<file path="config.mk">
export PLATFORM = ihp-sg13g2
export DESIGN_NAME = bsg_link_upstream_rr_arbiter
export DESIGN_NICKNAME = d
export VERILOG_FILES = /design/src/rtl/bsg_link_upstream_rr_arbiter.sv
export SDC_FILE = /design/constraint.sdc
export NUM_CORES = 1
export LEC_CHECK = 0
export ABC_CLOCK_PERIOD_IN_PS = 2110
export BUFFER_PORTS_ARGS = -buffer_cell sg13g2_buf_4
export CORE_UTILIZATION = 52
export CTS_CLUSTER_SIZE = 5
export DETAILED_ROUTE_END_ITERATION = 10
export HOLD_SLACK_MARGIN = 0.06
export PLACE_DENSITY = 0.87
export SLEW_MARGIN = 20
export SYNTH_ARGS = -nofsm -noshare
export SYNTH_HDL_FRONTEND = slang
export SYNTH_SLANG_ARGS = --single-unit
export TNS_END_PERCENT = 10
</file>
<file path="constraint.sdc">
create_clock -name clk_i -period 2.11 [get_ports clk_i]
set_input_delay 0.5275 -clock clk_i [delete_from_list [all_inputs] [get_ports clk_i]]
set_output_delay 0.5275 -clock clk_i [all_outputs]
set_load 0.02 [all_outputs]
</file>
<file path="src/rtl/bsg_link_upstream_rr_arbiter.sv">
// Packet-atomic round-robin arbiter feeding one bsg_link_ddr_upstream core port.
// Flits are tagged with the source index and pass through a 2-entry output buffer.
module bsg_link_upstream_rr_arbiter #(
    parameter int num_in_p = 4,
    parameter int width_p  = 32,
    localparam int id_width_lp   = (num_in_p > 1) ? $clog2(num_in_p) : 1,
    localparam int link_width_lp = width_p + id_width_lp
) (
    input  logic                               clk_i,
    input  logic                               reset_i,
    input  logic [num_in_p-1:0][width_p-1:0]   data_i,
    input  logic [num_in_p-1:0]                valid_i,
    input  logic [num_in_p-1:0]                last_i,
    output logic [num_in_p-1:0]                ready_o,
    output logic [link_width_lp-1:0]           link_data_o,
    output logic                               link_last_o,
    output logic                               link_valid_o,
    input  logic                               link_ready_i,
    output logic [id_width_lp-1:0]             owner_o,
    output logic                               locked_o
);

    localparam int entry_width_lp = link_width_lp + 1;
    localparam logic [id_width_lp-1:0] last_id_lp = id_width_lp'(num_in_p - 1);

    localparam logic [0:0] IDLE = 1'b0;
    localparam logic [0:0] LOCK = 1'b1;

    logic [0:0]             state_q, state_d;
    logic [id_width_lp-1:0] rr_ptr_q, rr_ptr_d;
    logic [id_width_lp-1:0] owner_q, owner_d;

    logic [entry_width_lp-1:0] mem_q [2];
    logic                      wr_ptr_q, rd_ptr_q;
    logic [1:0]                count_q, count_d;
    logic                      full, empty;

    logic [id_width_lp-1:0] winner;
    logic                   any_valid;
    logic [id_width_lp-1:0] sel_id;
    logic                   grant_valid;
    logic                   accept;
    logic                   acc_last;
    logic [width_p-1:0]     acc_data;
    logic                   deq;
    int                     idx;

    assign full  = count_q[1];
    assign empty = (count_q == 2'd0);

    // Scan from the highest offset down so the lowest offset past rr_ptr wins.
    always_comb begin
        winner    = '0;
        any_valid = 1'b0;
        idx       = 0;
        for (int i = num_in_p - 1; i >= 0; i--) begin
            idx = int'(rr_ptr_q) + i;
            if (idx >= num_in_p) idx = idx - num_in_p;
            if (valid_i[idx]) begin
                winner    = id_width_lp'(idx);
                any_valid = 1'b1;
            end
        end
    end

    assign sel_id      = (state_q == LOCK) ? owner_q : winner;
    assign grant_valid = (state_q == LOCK) | any_valid;

    for (genvar gi = 0; gi < num_in_p; gi++) begin : g_ready
        assign ready_o[gi] = ~reset_i & grant_valid & ~full & (sel_id == id_width_lp'(gi));
    end

    assign accept   = |(valid_i & ready_o);
    assign acc_last = last_i[sel_id];
    assign acc_data = data_i[sel_id];
    assign deq      = ~empty & link_ready_i;

    always_comb begin
        state_d  = state_q;
        rr_ptr_d = rr_ptr_q;
        owner_d  = owner_q;
        if (accept) begin
            if (state_q == IDLE) begin
                owner_d  = winner;
                rr_ptr_d = (winner == last_id_lp) ? '0 : winner + 1'b1;
                if (!acc_last) state_d = LOCK;
            end else if (acc_last) begin
                state_d = IDLE;
            end
        end
    end

    always_comb begin
        count_d = count_q;
        unique case ({accept, deq})
            2'b10:   count_d = count_q + 2'd1;
            2'b01:   count_d = count_q - 2'd1;
            default: count_d = count_q;
        endcase
    end

    always_ff @(posedge clk_i or posedge reset_i) begin
        if (reset_i) begin
            state_q  <= IDLE;
            rr_ptr_q <= '0;
            owner_q  <= '0;
            wr_ptr_q <= 1'b0;
            rd_ptr_q <= 1'b0;
            count_q  <= 2'd0;
        end else begin
            state_q  <= state_d;
            rr_ptr_q <= rr_ptr_d;
            owner_q  <= owner_d;
            count_q  <= count_d;
            if (accept) wr_ptr_q <= ~wr_ptr_q;
            if (deq)    rd_ptr_q <= ~rd_ptr_q;
        end
    end

    // Storage needs no reset: occupancy alone decides what is visible.
    always_ff @(posedge clk_i) begin
        if (accept) mem_q[wr_ptr_q] <= {sel_id, acc_last, acc_data};
    end

    assign link_valid_o = ~empty;
    assign link_data_o  = {mem_q[rd_ptr_q][entry_width_lp-1 -: id_width_lp],
                           mem_q[rd_ptr_q][width_p-1:0]};
    assign link_last_o  = mem_q[rd_ptr_q][width_p];
    assign owner_o      = owner_q;
    assign locked_o     = (state_q == LOCK);

    // A stalled owner must keep its flit steady until it is taken.
    logic               chk_pending_q;
    logic [width_p-1:0] chk_data_q;

    always_ff @(posedge clk_i or posedge reset_i) begin
        if (reset_i) begin
            chk_pending_q <= 1'b0;
            chk_data_q    <= '0;
        end else begin
            chk_pending_q <= (state_q == LOCK) & valid_i[owner_q] & ~ready_o[owner_q];
            chk_data_q    <= data_i[owner_q];
        end
    end

    always_ff @(posedge clk_i) begin
        if (!reset_i && chk_pending_q) begin
            assert (valid_i[owner_q] && (data_i[owner_q] == chk_data_q));
        end
    end

endmodule

</file>
==> results of run 1 <==
==> sequential cells by signal (all words and copies together), names as in the netlist <==
register  flops
mem_q        70
count_q       2
owner_o       2
rr_ptr_q      2
locked_o      1
rd_ptr_q      1
wr_ptr_q      1
==> cells by family (layout without fill, tap and decap cells) <==
| group | Yosys count | after routing | synth area share (%) |
|---|---|---|---|
| other | 1 | 70 | 0.0825 |
| muxes | 106 | 106 | 21.9 |
| xor gates and xnor gates | 2 | 2 | 0.330 |
| DFF | 79 | 79 | 44.0 |
| AOI/OAI and AO/OA | 127 | 127 | 14.0 |
| and+or+nand+nor | 120 | 120 | 10.9 |
| buffers and inverters | 53 | 275 | 8.82 |
==> metrics by stage <==
stage / setup WS (ns) / area [µm²]
floorplan: 0.191 / 9300
global placement: 0.157 / 11700
detailed placement: 0.0382 / 11700
CTS: 0.117 / 12100
global route: 0.0413 / 12100
finish: 0.148 / 12100
==> critical path, cell delays in order, from the launching register on <==
cell and delay, ns:
dfrbpq_1 0.26, buf_2 0.16, nand2b_1 0.09, a221oi_1 0.07
or3_1 0.24, nor3_1 0.14, buf_4 0.15
==> metal layers <==
| metal | vias up | global-route usage [%] | wire, µm |
|---|---|---|---|
| Metal5 | - | 0 | 0 |
| Metal4 | 0 | 0.389 | 719 |
| Metal3 | 116 | 15.0 | 8210 |
| Metal2 | 1972 | 27.7 | 11600 |
| Metal1 | 2303 | - | - |
==> repair_timing <==
action                                  4_1_cts  5_1_grt
resized for setup                             0        1
hold buffers                                  0        0
endpoints found under the hold margin         0        0
endpoints found under the setup margin        0        1
==> cell type report <==
cell class,instances,area [µm²],area share [%]
multi-input cells,355,4150,34.3
tie cells,70,508,4.19
clock inverters,1,5.44,0.0449
repair buffers,249,3140,25.9
inverters,8,45.4,0.374
flip-flops and latches,79,3870,31.9
clock buffers,17,392,3.23
==> cells in the final DEF (no fill, tap or decap), types with 8 or more instances in the layout <==
master / n
buf_4: 183
mux2_1: 106
dfrbpq_1: 79
a21oi_1: 76
nand2_1: 72
tiehi: 70
buf_1: 60
a22oi_1: 36
buf_8: 16
nor2_1: 13
o21ai_1: 11
nand2b_1: 10
inv_1: 8
==> how the worst min path moves through the flow <==
stage	slack, ns	endpoint	depth (start not counted)	startpoint
2_1_floorplan	0.27	mem_q[1][33]$_DFFE_PP_	2	mem_q[1][33]$_DFFE_PP_
3_5_place_dp	0.29	mem_q[1][33]$_DFFE_PP_	2	mem_q[1][33]$_DFFE_PP_
4_1_cts	0.30	mem_q[1][33]$_DFFE_PP_	2	mem_q[1][33]$_DFFE_PP_
5_1_grt	0.32	mem_q[1][33]$_DFFE_PP_	2	mem_q[1][33]$_DFFE_PP_
3_3_place_gp	0.29	mem_q[0][33]$_DFFE_PP_	2	mem_q[0][33]$_DFFE_PP_
6_report	0.30	mem_q[1][33]$_DFFE_PP_	2	mem_q[1][33]$_DFFE_PP_
==> synthesized netlist by cell type <==
| master | n | share of area, % |
|---|---|---|
| nor2_1 | 13 | 1.1 |
| nand2_1 | 72 | 5.9 |
| nand2b_1 | 10 | 1.0 |
| a21oi_1 | 76 | 7.8 |
| inv_1 | 7 | 0.43 |
| o21ai_1 | 11 | 1.1 |
| a22oi_1 | 36 | 4.4 |
| a221oi_1 | 3 | 0.49 |
| nand3b_1 | 1 | 0.14 |
| mux2_1 | 106 | 22 |
| and4_1 | 1 | 0.16 |
| buf_2 | 14 | 1.4 |
| a21o_1 | 1 | 0.14 |
| buf_1 | 13 | 1.1 |
| tiehi | 1 | 0.082 |
| or2_1 | 3 | 0.31 |
| nand3_1 | 3 | 0.31 |
| or3_1 | 2 | 0.29 |
| nor2b_1 | 7 | 0.72 |
| buf_4 | 5 | 0.82 |
| nor3_2 | 1 | 0.19 |
| buf_16 | 6 | 3.1 |
| nor3_1 | 4 | 0.41 |
| and2_1 | 3 | 0.31 |
| dfrbpq_1 | 79 | 44 |
| xnor2_1 | 2 | 0.33 |
| buf_8 | 7 | 1.9 |
| inv_2 | 1 | 0.082 |
==> flow_summary.ini, run 1 <==
[status]
outcome = finished, violations left
violations = max-fanout violations

[floorplanning]
core_mm2 = 0.0167
rows = 34
nWellTaps = 0
start_util_pct = 52.8
num_io_pins = 182
die_width_um = 165
die_h_um = 165
die_area_mm2 = 0.0273

[cells_and_area]
drive_gt1_share_pct = 26.8
fin_util_pct = 72.7
antennaDiodeCount = 0
fillers = 746
fin_nets = 919
syn_to_final_growth_pct = 37.7
final_cells = 779

[worst_setup_path]
reg2reg_slack_ns = 0.34
worstSetupPathType = reg -> out
crit_start = locked_o$_DFFE_PP0P_
reg2reg_depth = 10
endpoint = ready_o[0]
rr_endpoint = mem_q[0][29]$_DFFE_PP_
arrival_ns = 1.43
startpoint_type = flop
reg2reg_from = locked_o$_DFFE_PP0P_
cp_data_required_time_ns = 1.58
worstSetupEndpointType = output pin
path_max_fanout = 8

[hold_path]
hp-class = reg -> reg

[yosys]
yosysUniqueCellTypes = 28
yosysWarnings = 1
avgSynthCellArea_um2 = 18.0
yosysSeqAreaShare_pct = 44.0
synthCells = 488
syn_area_mm2 = 0.00880
synth_seq_cells = 79

[timing]
clock.fmax_mhz = 510
worst_pin_slew_ns = 0.372
hold_ws_ns = 0.303
setup_violations = 0
finalCritPeriodShare_pct = 93.0
relSlewSlack_pct = 85.2
skew_ns = 0.00537
hold_viol_final = 0
rsz0062_at_grt = false
fin_crit_ns = 1.96
drv_slew = 0
drv_fanout = 1
setup-tns-final_ns = 0

[cts]
path_clk_slew_ns = 0.03
clk_latency_ns = 0.33
clockBufferDepth = 2
cts_root_buf = buf_4
clkSinkCount = 79
cts-buffers-inserted = 17
cts_max_level = 4
cts_setup_buffers = 0
cts_tree = built

[global_routing]
antenna_found_initial = 0
grt_pass1_wl_um = 31800
grtUsageTotal_pct = 10.4
overflow = 0
grt_max_degree = 17
grt_pass1_vias = 4677

[placed_design]
io_buffers = 181
gp_congestion = 0.519
place_hpwl_um = 17500
dp.cells = 761

[drt]
antenna_left = 0
via_per_inst = 5.64
wl_per_cell_um = 26.4
drtIter0Drc = 289
routed_wl_um = 20600
drc = 0
firstDrtPassIters = 4
vias = 4391

[flow_run]
maxCapViolCount = 0
Power of run 1 is not shown: default switching activity piles up to over one toggle a cycle in this logic, so the estimate is an artifact.
==> run 2: changes to the inputs <==
--- a/config.mk
+++ b/config.mk
@@ -7,11 +7,13 @@
 export LEC_CHECK = 0
 export ABC_CLOCK_PERIOD_IN_PS = 2110
 export BUFFER_PORTS_ARGS = -buffer_cell sg13g2_buf_4
-export CORE_UTILIZATION = 52
+export CELL_PAD_IN_SITES_DETAIL_PLACEMENT = 2
+export CELL_PAD_IN_SITES_GLOBAL_PLACEMENT = 2
+export CORE_UTILIZATION = 34
 export CTS_CLUSTER_SIZE = 5
 export DETAILED_ROUTE_END_ITERATION = 10
 export HOLD_SLACK_MARGIN = 0.06
-export PLACE_DENSITY = 0.87
+export PLACE_DENSITY = 0.88
 export SLEW_MARGIN = 20
 export SYNTH_ARGS = -nofsm -noshare
 export SYNTH_HDL_FRONTEND = slang
==> run 2 against run 1 <==
The flow still finishes with violations (max-fanout violations). Clock skew up 0.0013 ns. Wire length up 26%. Cell count increased by 1.0%. Via count grew 1.8%. Critical path type unchanged.
==> flow_summary.ini, run 2 (same netlist as run 1, synthesis figures left out) <==
[cts]
cts_root_buf = buf_8
clockBufferDepth = 2
cts_max_level = 4
cts_tree = built
path_clk_slew_ns = 0.03
cts-buffers-inserted = 17
clk_latency_ns = 0.30
clkSinkCount = 79
post_cts_resized = 0

[cells_and_area]
syn_to_final_growth_pct = 42.4
final_cell_mix = buf_4, mux2_1, dfrbpq_1
drive_gt1_share_pct = 26.6
multiInputGateArea_mm2 = 0.00415
final_cells = 787
final_common_cell = buf_4
fin_util_pct = 49.3
fin_nets = 927
regArea_mm2 = 0.00387
antennaDiodeCount = 0
top_register = mem_q
fillers = 1598
largest_reg_flops = 70
design_area_mm2 = 0.0125

[drt]
vias = 4468
routed_wl_um = 25900
antenna_left = 0
drc = 0
drtIter0Drc = 215
wl_per_cell_um = 33.0
via_per_inst = 5.68
firstDrtPassIters = 4

[timing]
drv_fanout = 1
drv_slew = 0
clock.fmax_mhz = 501
relSlewSlack_pct = 84.2
hold_viol_final = 0
finalCritPeriodShare_pct = 94.6
setup_violations = 0
skew_ns = 0.00665
fin_crit_ns = 2.00
worst_pin_slew_ns = 0.397

[worst_setup_path]
startpoint_type = flop
cp_data_required_time_ns = 1.58
reg2reg_slack_ns = 0.20
rr_endpoint = mem_q[0][5]$_DFFE_PP_
path_max_fanout = 6
arrival_ns = 1.47
crit_start = locked_o$_DFFE_PP0P_
worstSetupEndpointType = output pin
reg2reg_from = locked_o$_DFFE_PP0P_
reg2reg_depth = 10
worstSetupPathType = reg -> out

[global_routing]
grt_pass1_vias = 5048
grt_max_degree = 17
grtUsageTotal_pct = 9.14
antenna_found_initial = 0
overflow = 0
grt_pass1_wl_um = 39800

[floorplanning]
num_io_pins = 182
die_width_um = 196
rows = 42
core_mm2 = 0.0255
die_h_um = 196
nWellTaps = 0
start_util_pct = 34.6
die_area_mm2 = 0.0384

[hold_path]
hp-class = reg -> reg
hold-path-endpoint = rd_ptr_q$_DFFE_PP0P_
min_path_cells = 1
hp-start = rd_ptr_q$_DFFE_PP0P_

[placed_design]
dp.cells = 765
placed_area_mm2 = 0.0118
gp_congestion = 0.562
io_buffers = 181
place_hpwl_um = 21600

[status]
outcome = finished, violations left
violations = max-fanout violations

[flow_run]
maxCapViolCount = 0
run 2: cell types whose count changed in the layout (fill, tap and decap cells not counted), sizes merged:
cell | before | now
buf | 266 | 274
run 2: per-stage QoR:
| step | hold WS, ns | TNS [ns] | worst slack (ns) |
|---|---|---|---|
| detailed placement | 0.288 | 0 | 0.0287 |
| floorplan | 0.272 | 0 | 0.191 |
| global placement | 0.287 | 0 | 0.109 |
| finish | 0.291 | 0 | 0.114 |
| CTS | 0.296 | 0 | 0.116 |
| global route | 0.328 | -0.0477 | -0.0477 |
run 2: per-layer routing:
layer   vias to the layer above  wire, µm  track usage, %  part of all wire, %
Metal5                        -         0               0                    0
Metal4                        0       516          0.0811                  2.0
Metal3                       47      9770            12.2                   38
Metal2                     2098     15700            25.9                   60
Metal1                     2323         -               -                    -
run 2: worst max-delay path by stage:
stage                             end  slack [ns]  cells past startpoint
2_1_floorplan              ready_o[0]        0.19                      7
5_1_grt                    ready_o[1]       -0.05                      6
3_3_place_gp   mem_q[0][10]$_DFFE_PP_        0.11                     11
3_5_place_dp    mem_q[0][5]$_DFFE_PP_        0.03                     11
6_report                   ready_o[1]        0.11                      6
4_1_cts                    ready_o[1]        0.12                      6
run 2: layout make-up:
class,instances,share of cell area (%)
timing repair buffer,257,25.6
inverter,8,0.362
multi-input combinational,355,33.1
clock buffer,17,5.98
sequential,79,30.9
tie,70,4.05
clock inverter,1,0.0434
run 2: repair_timing:
action	in CTS	in global routing
setup endpoints to repair	0	1
setup buffers	0	4
hold buffers	0	0
run 2: worst max-delay path, cell delays in order, from the launching register on:
cell      delay (ns)
dfrbpq_1        0.22
buf_1           0.15
nand2b_1        0.11
a221oi_1        0.16
nor3_2          0.13
nor3_1          0.23
buf_4           0.18
Power of run 2 is left out for the same reason.
==> run 3: changes to the inputs <==
--- a/config.mk
+++ b/config.mk
@@ -14,6 +14,7 @@
 export DETAILED_ROUTE_END_ITERATION = 10
 export HOLD_SLACK_MARGIN = 0.06
 export PLACE_DENSITY = 0.88
+export RECOVER_POWER = 50
 export SLEW_MARGIN = 20
 export SYNTH_ARGS = -nofsm -noshare
 export SYNTH_HDL_FRONTEND = slang
==> run 3 against run 2 <==
Utilization shrank 0.91 points. The run still ends with max-fanout violations unresolved. Via count rose by 0.63%. Critical path type is now in -> out. Flip-flop and latch count did not move. Fmax decreased by 0.10%. Clock skew about the same. Clock-buffer cell count unchanged.
==> flow_summary.ini, run 3 (same netlist as run 1, synthesis figures left out) <==
[cells_and_area]
largest_reg_flops = 70
drive_gt1_share_pct = 21.7
fin_nets = 927
antennaDiodeCount = 0
final_common_cell = buf_4
top_register = mem_q
syn_to_final_growth_pct = 39.8
final_cell_mix = buf_4, mux2_1, buf_1

[global_routing]
grt_max_degree = 17
grtUsageTotal_pct = 9.14
overflow = 0
grt_pass1_wl_um = 39800
antenna_found_initial = 0
grt_pass1_vias = 5048

[drt]
via_per_inst = 5.71
route.metal4.wl_um = 459
drc = 0
routed_wl_um = 25900
drtIter0Drc = 210
wl_per_cell_um = 32.9
firstDrtPassIters = 4
wl_metal3_um = 9710
vias = 4496
wl_metal2_um = 15700
antenna_left = 0

[placed_design]
io_buffers = 181
gp_congestion = 0.562
place_hpwl_um = 21600

[worst_setup_path]
worstSetupPathType = in -> out
cp_data_required_time_ns = 1.58
path_max_fanout = 8
worstSetupEndpointType = output pin
startpoint_type = primary input
arrival_ns = 1.47

[timing]
fin_crit_ns = 2.00
clock.fmax_mhz = 500
relSlewSlack_pct = 83.9
drv_fanout = 1
hold_viol_final = 0
setup-tns-final_ns = 0
skew_ns = 0.00658
setup_violations = 0
drv_slew = 0
worst_pin_slew_ns = 0.403
hold_ws_ns = 0.290
finalCritPeriodShare_pct = 94.7

[cts]
clockBufferDepth = 2
cts_max_level = 4
cts_root_buf = buf_8
cts-buffers-inserted = 17
path_clk_slew_ns = 0.03
clk_latency_ns = 0.30
post_cts_resized = 0
cts_tree = built
holdBufCountCts = 0
clkSinkCount = 79

[status]
violations = max-fanout violations
outcome = finished, violations left

[floorplanning]
num_io_pins = 182
nWellTaps = 0
start_util_pct = 34.6
core_mm2 = 0.0255
rows = 42
die_width_um = 196
die_h_um = 196
die_area_mm2 = 0.0384

[hold_path]
hp-class = reg -> reg

[flow_run]
maxCapViolCount = 0
## run 3: changes by cell type in the layout (fill, tap and decap cells not counted)
cell           before  now
buf_1              67  104
buf_4             181  150
buf_2               8    1
dlygate4sd2_1       0    1
## run 3: routing by layer
layer / vias up / track usage [%] / share of wire [%]
Metal5: - / 0 / 0.0039
Metal3: 62 / 12.2 / 37
Metal2: 2108 / 25.9 / 61
Metal4: 2 / 0.0811 / 1.8
Metal1: 2324 / - / -
## run 3: final cells by class
type | instances | area, µm²
Multi-Input combinational cell | 355 | 4150
Clock buffer | 17 | 749
Clock inverter | 1 | 5.44
Tie cell | 70 | 508
Fill cell | 1623 | 13100
Timing Repair Buffer | 257 | 2980
Inverter | 8 | 45.4
Sequential cell | 79 | 3870
## run 3: critical path: stages
cell	delay, ns
dlygate4sd2_1	0.20
nor2_1	0.09
o21ai_1	0.22
nor3_1	0.26
buf_4	0.18
## run 3: final timing paths
kind,startpoint,slack [ns],depth (start not counted),endpoint
max,reset_i,0.11,5,ready_o[1]
min,rd_ptr_q$_DFFE_PP0P_,0.29,1,rd_ptr_q$_DFFE_PP0P_
max reg2reg,locked_o$_DFFE_PP0P_,0.22,10,mem_q[0][5]$_DFFE_PP_
min reg2reg,rd_ptr_q$_DFFE_PP0P_,0.29,1,rd_ptr_q$_DFFE_PP0P_
max in group asynchronous,reset_i,1.21,3,locked_o$_DFFE_PP0P_
min in group asynchronous,reset_i,0.62,2,count_q[0]$_DFFE_PP0P_
## run 3: through the flow
step	cells	cell area (µm²)	setup WS (ns)	utilization [%]
CTS	783	12500	0.116	49.1
finish	787	12300	0.112	48.3
floorplan	557	9300	0.191	-
detailed placement	765	11800	0.0287	46.2
global route	787	12300	-0.0477	48.3
global placement	765	11800	0.109	46.2
## run 3: repair_timing
item / in CTS / in global routing
endpoints found under the setup margin: 0 / 1
endpoints found under the hold margin: 0 / 0
setup buffers: 0 / 4
Power of run 3 is left out for the same reason.
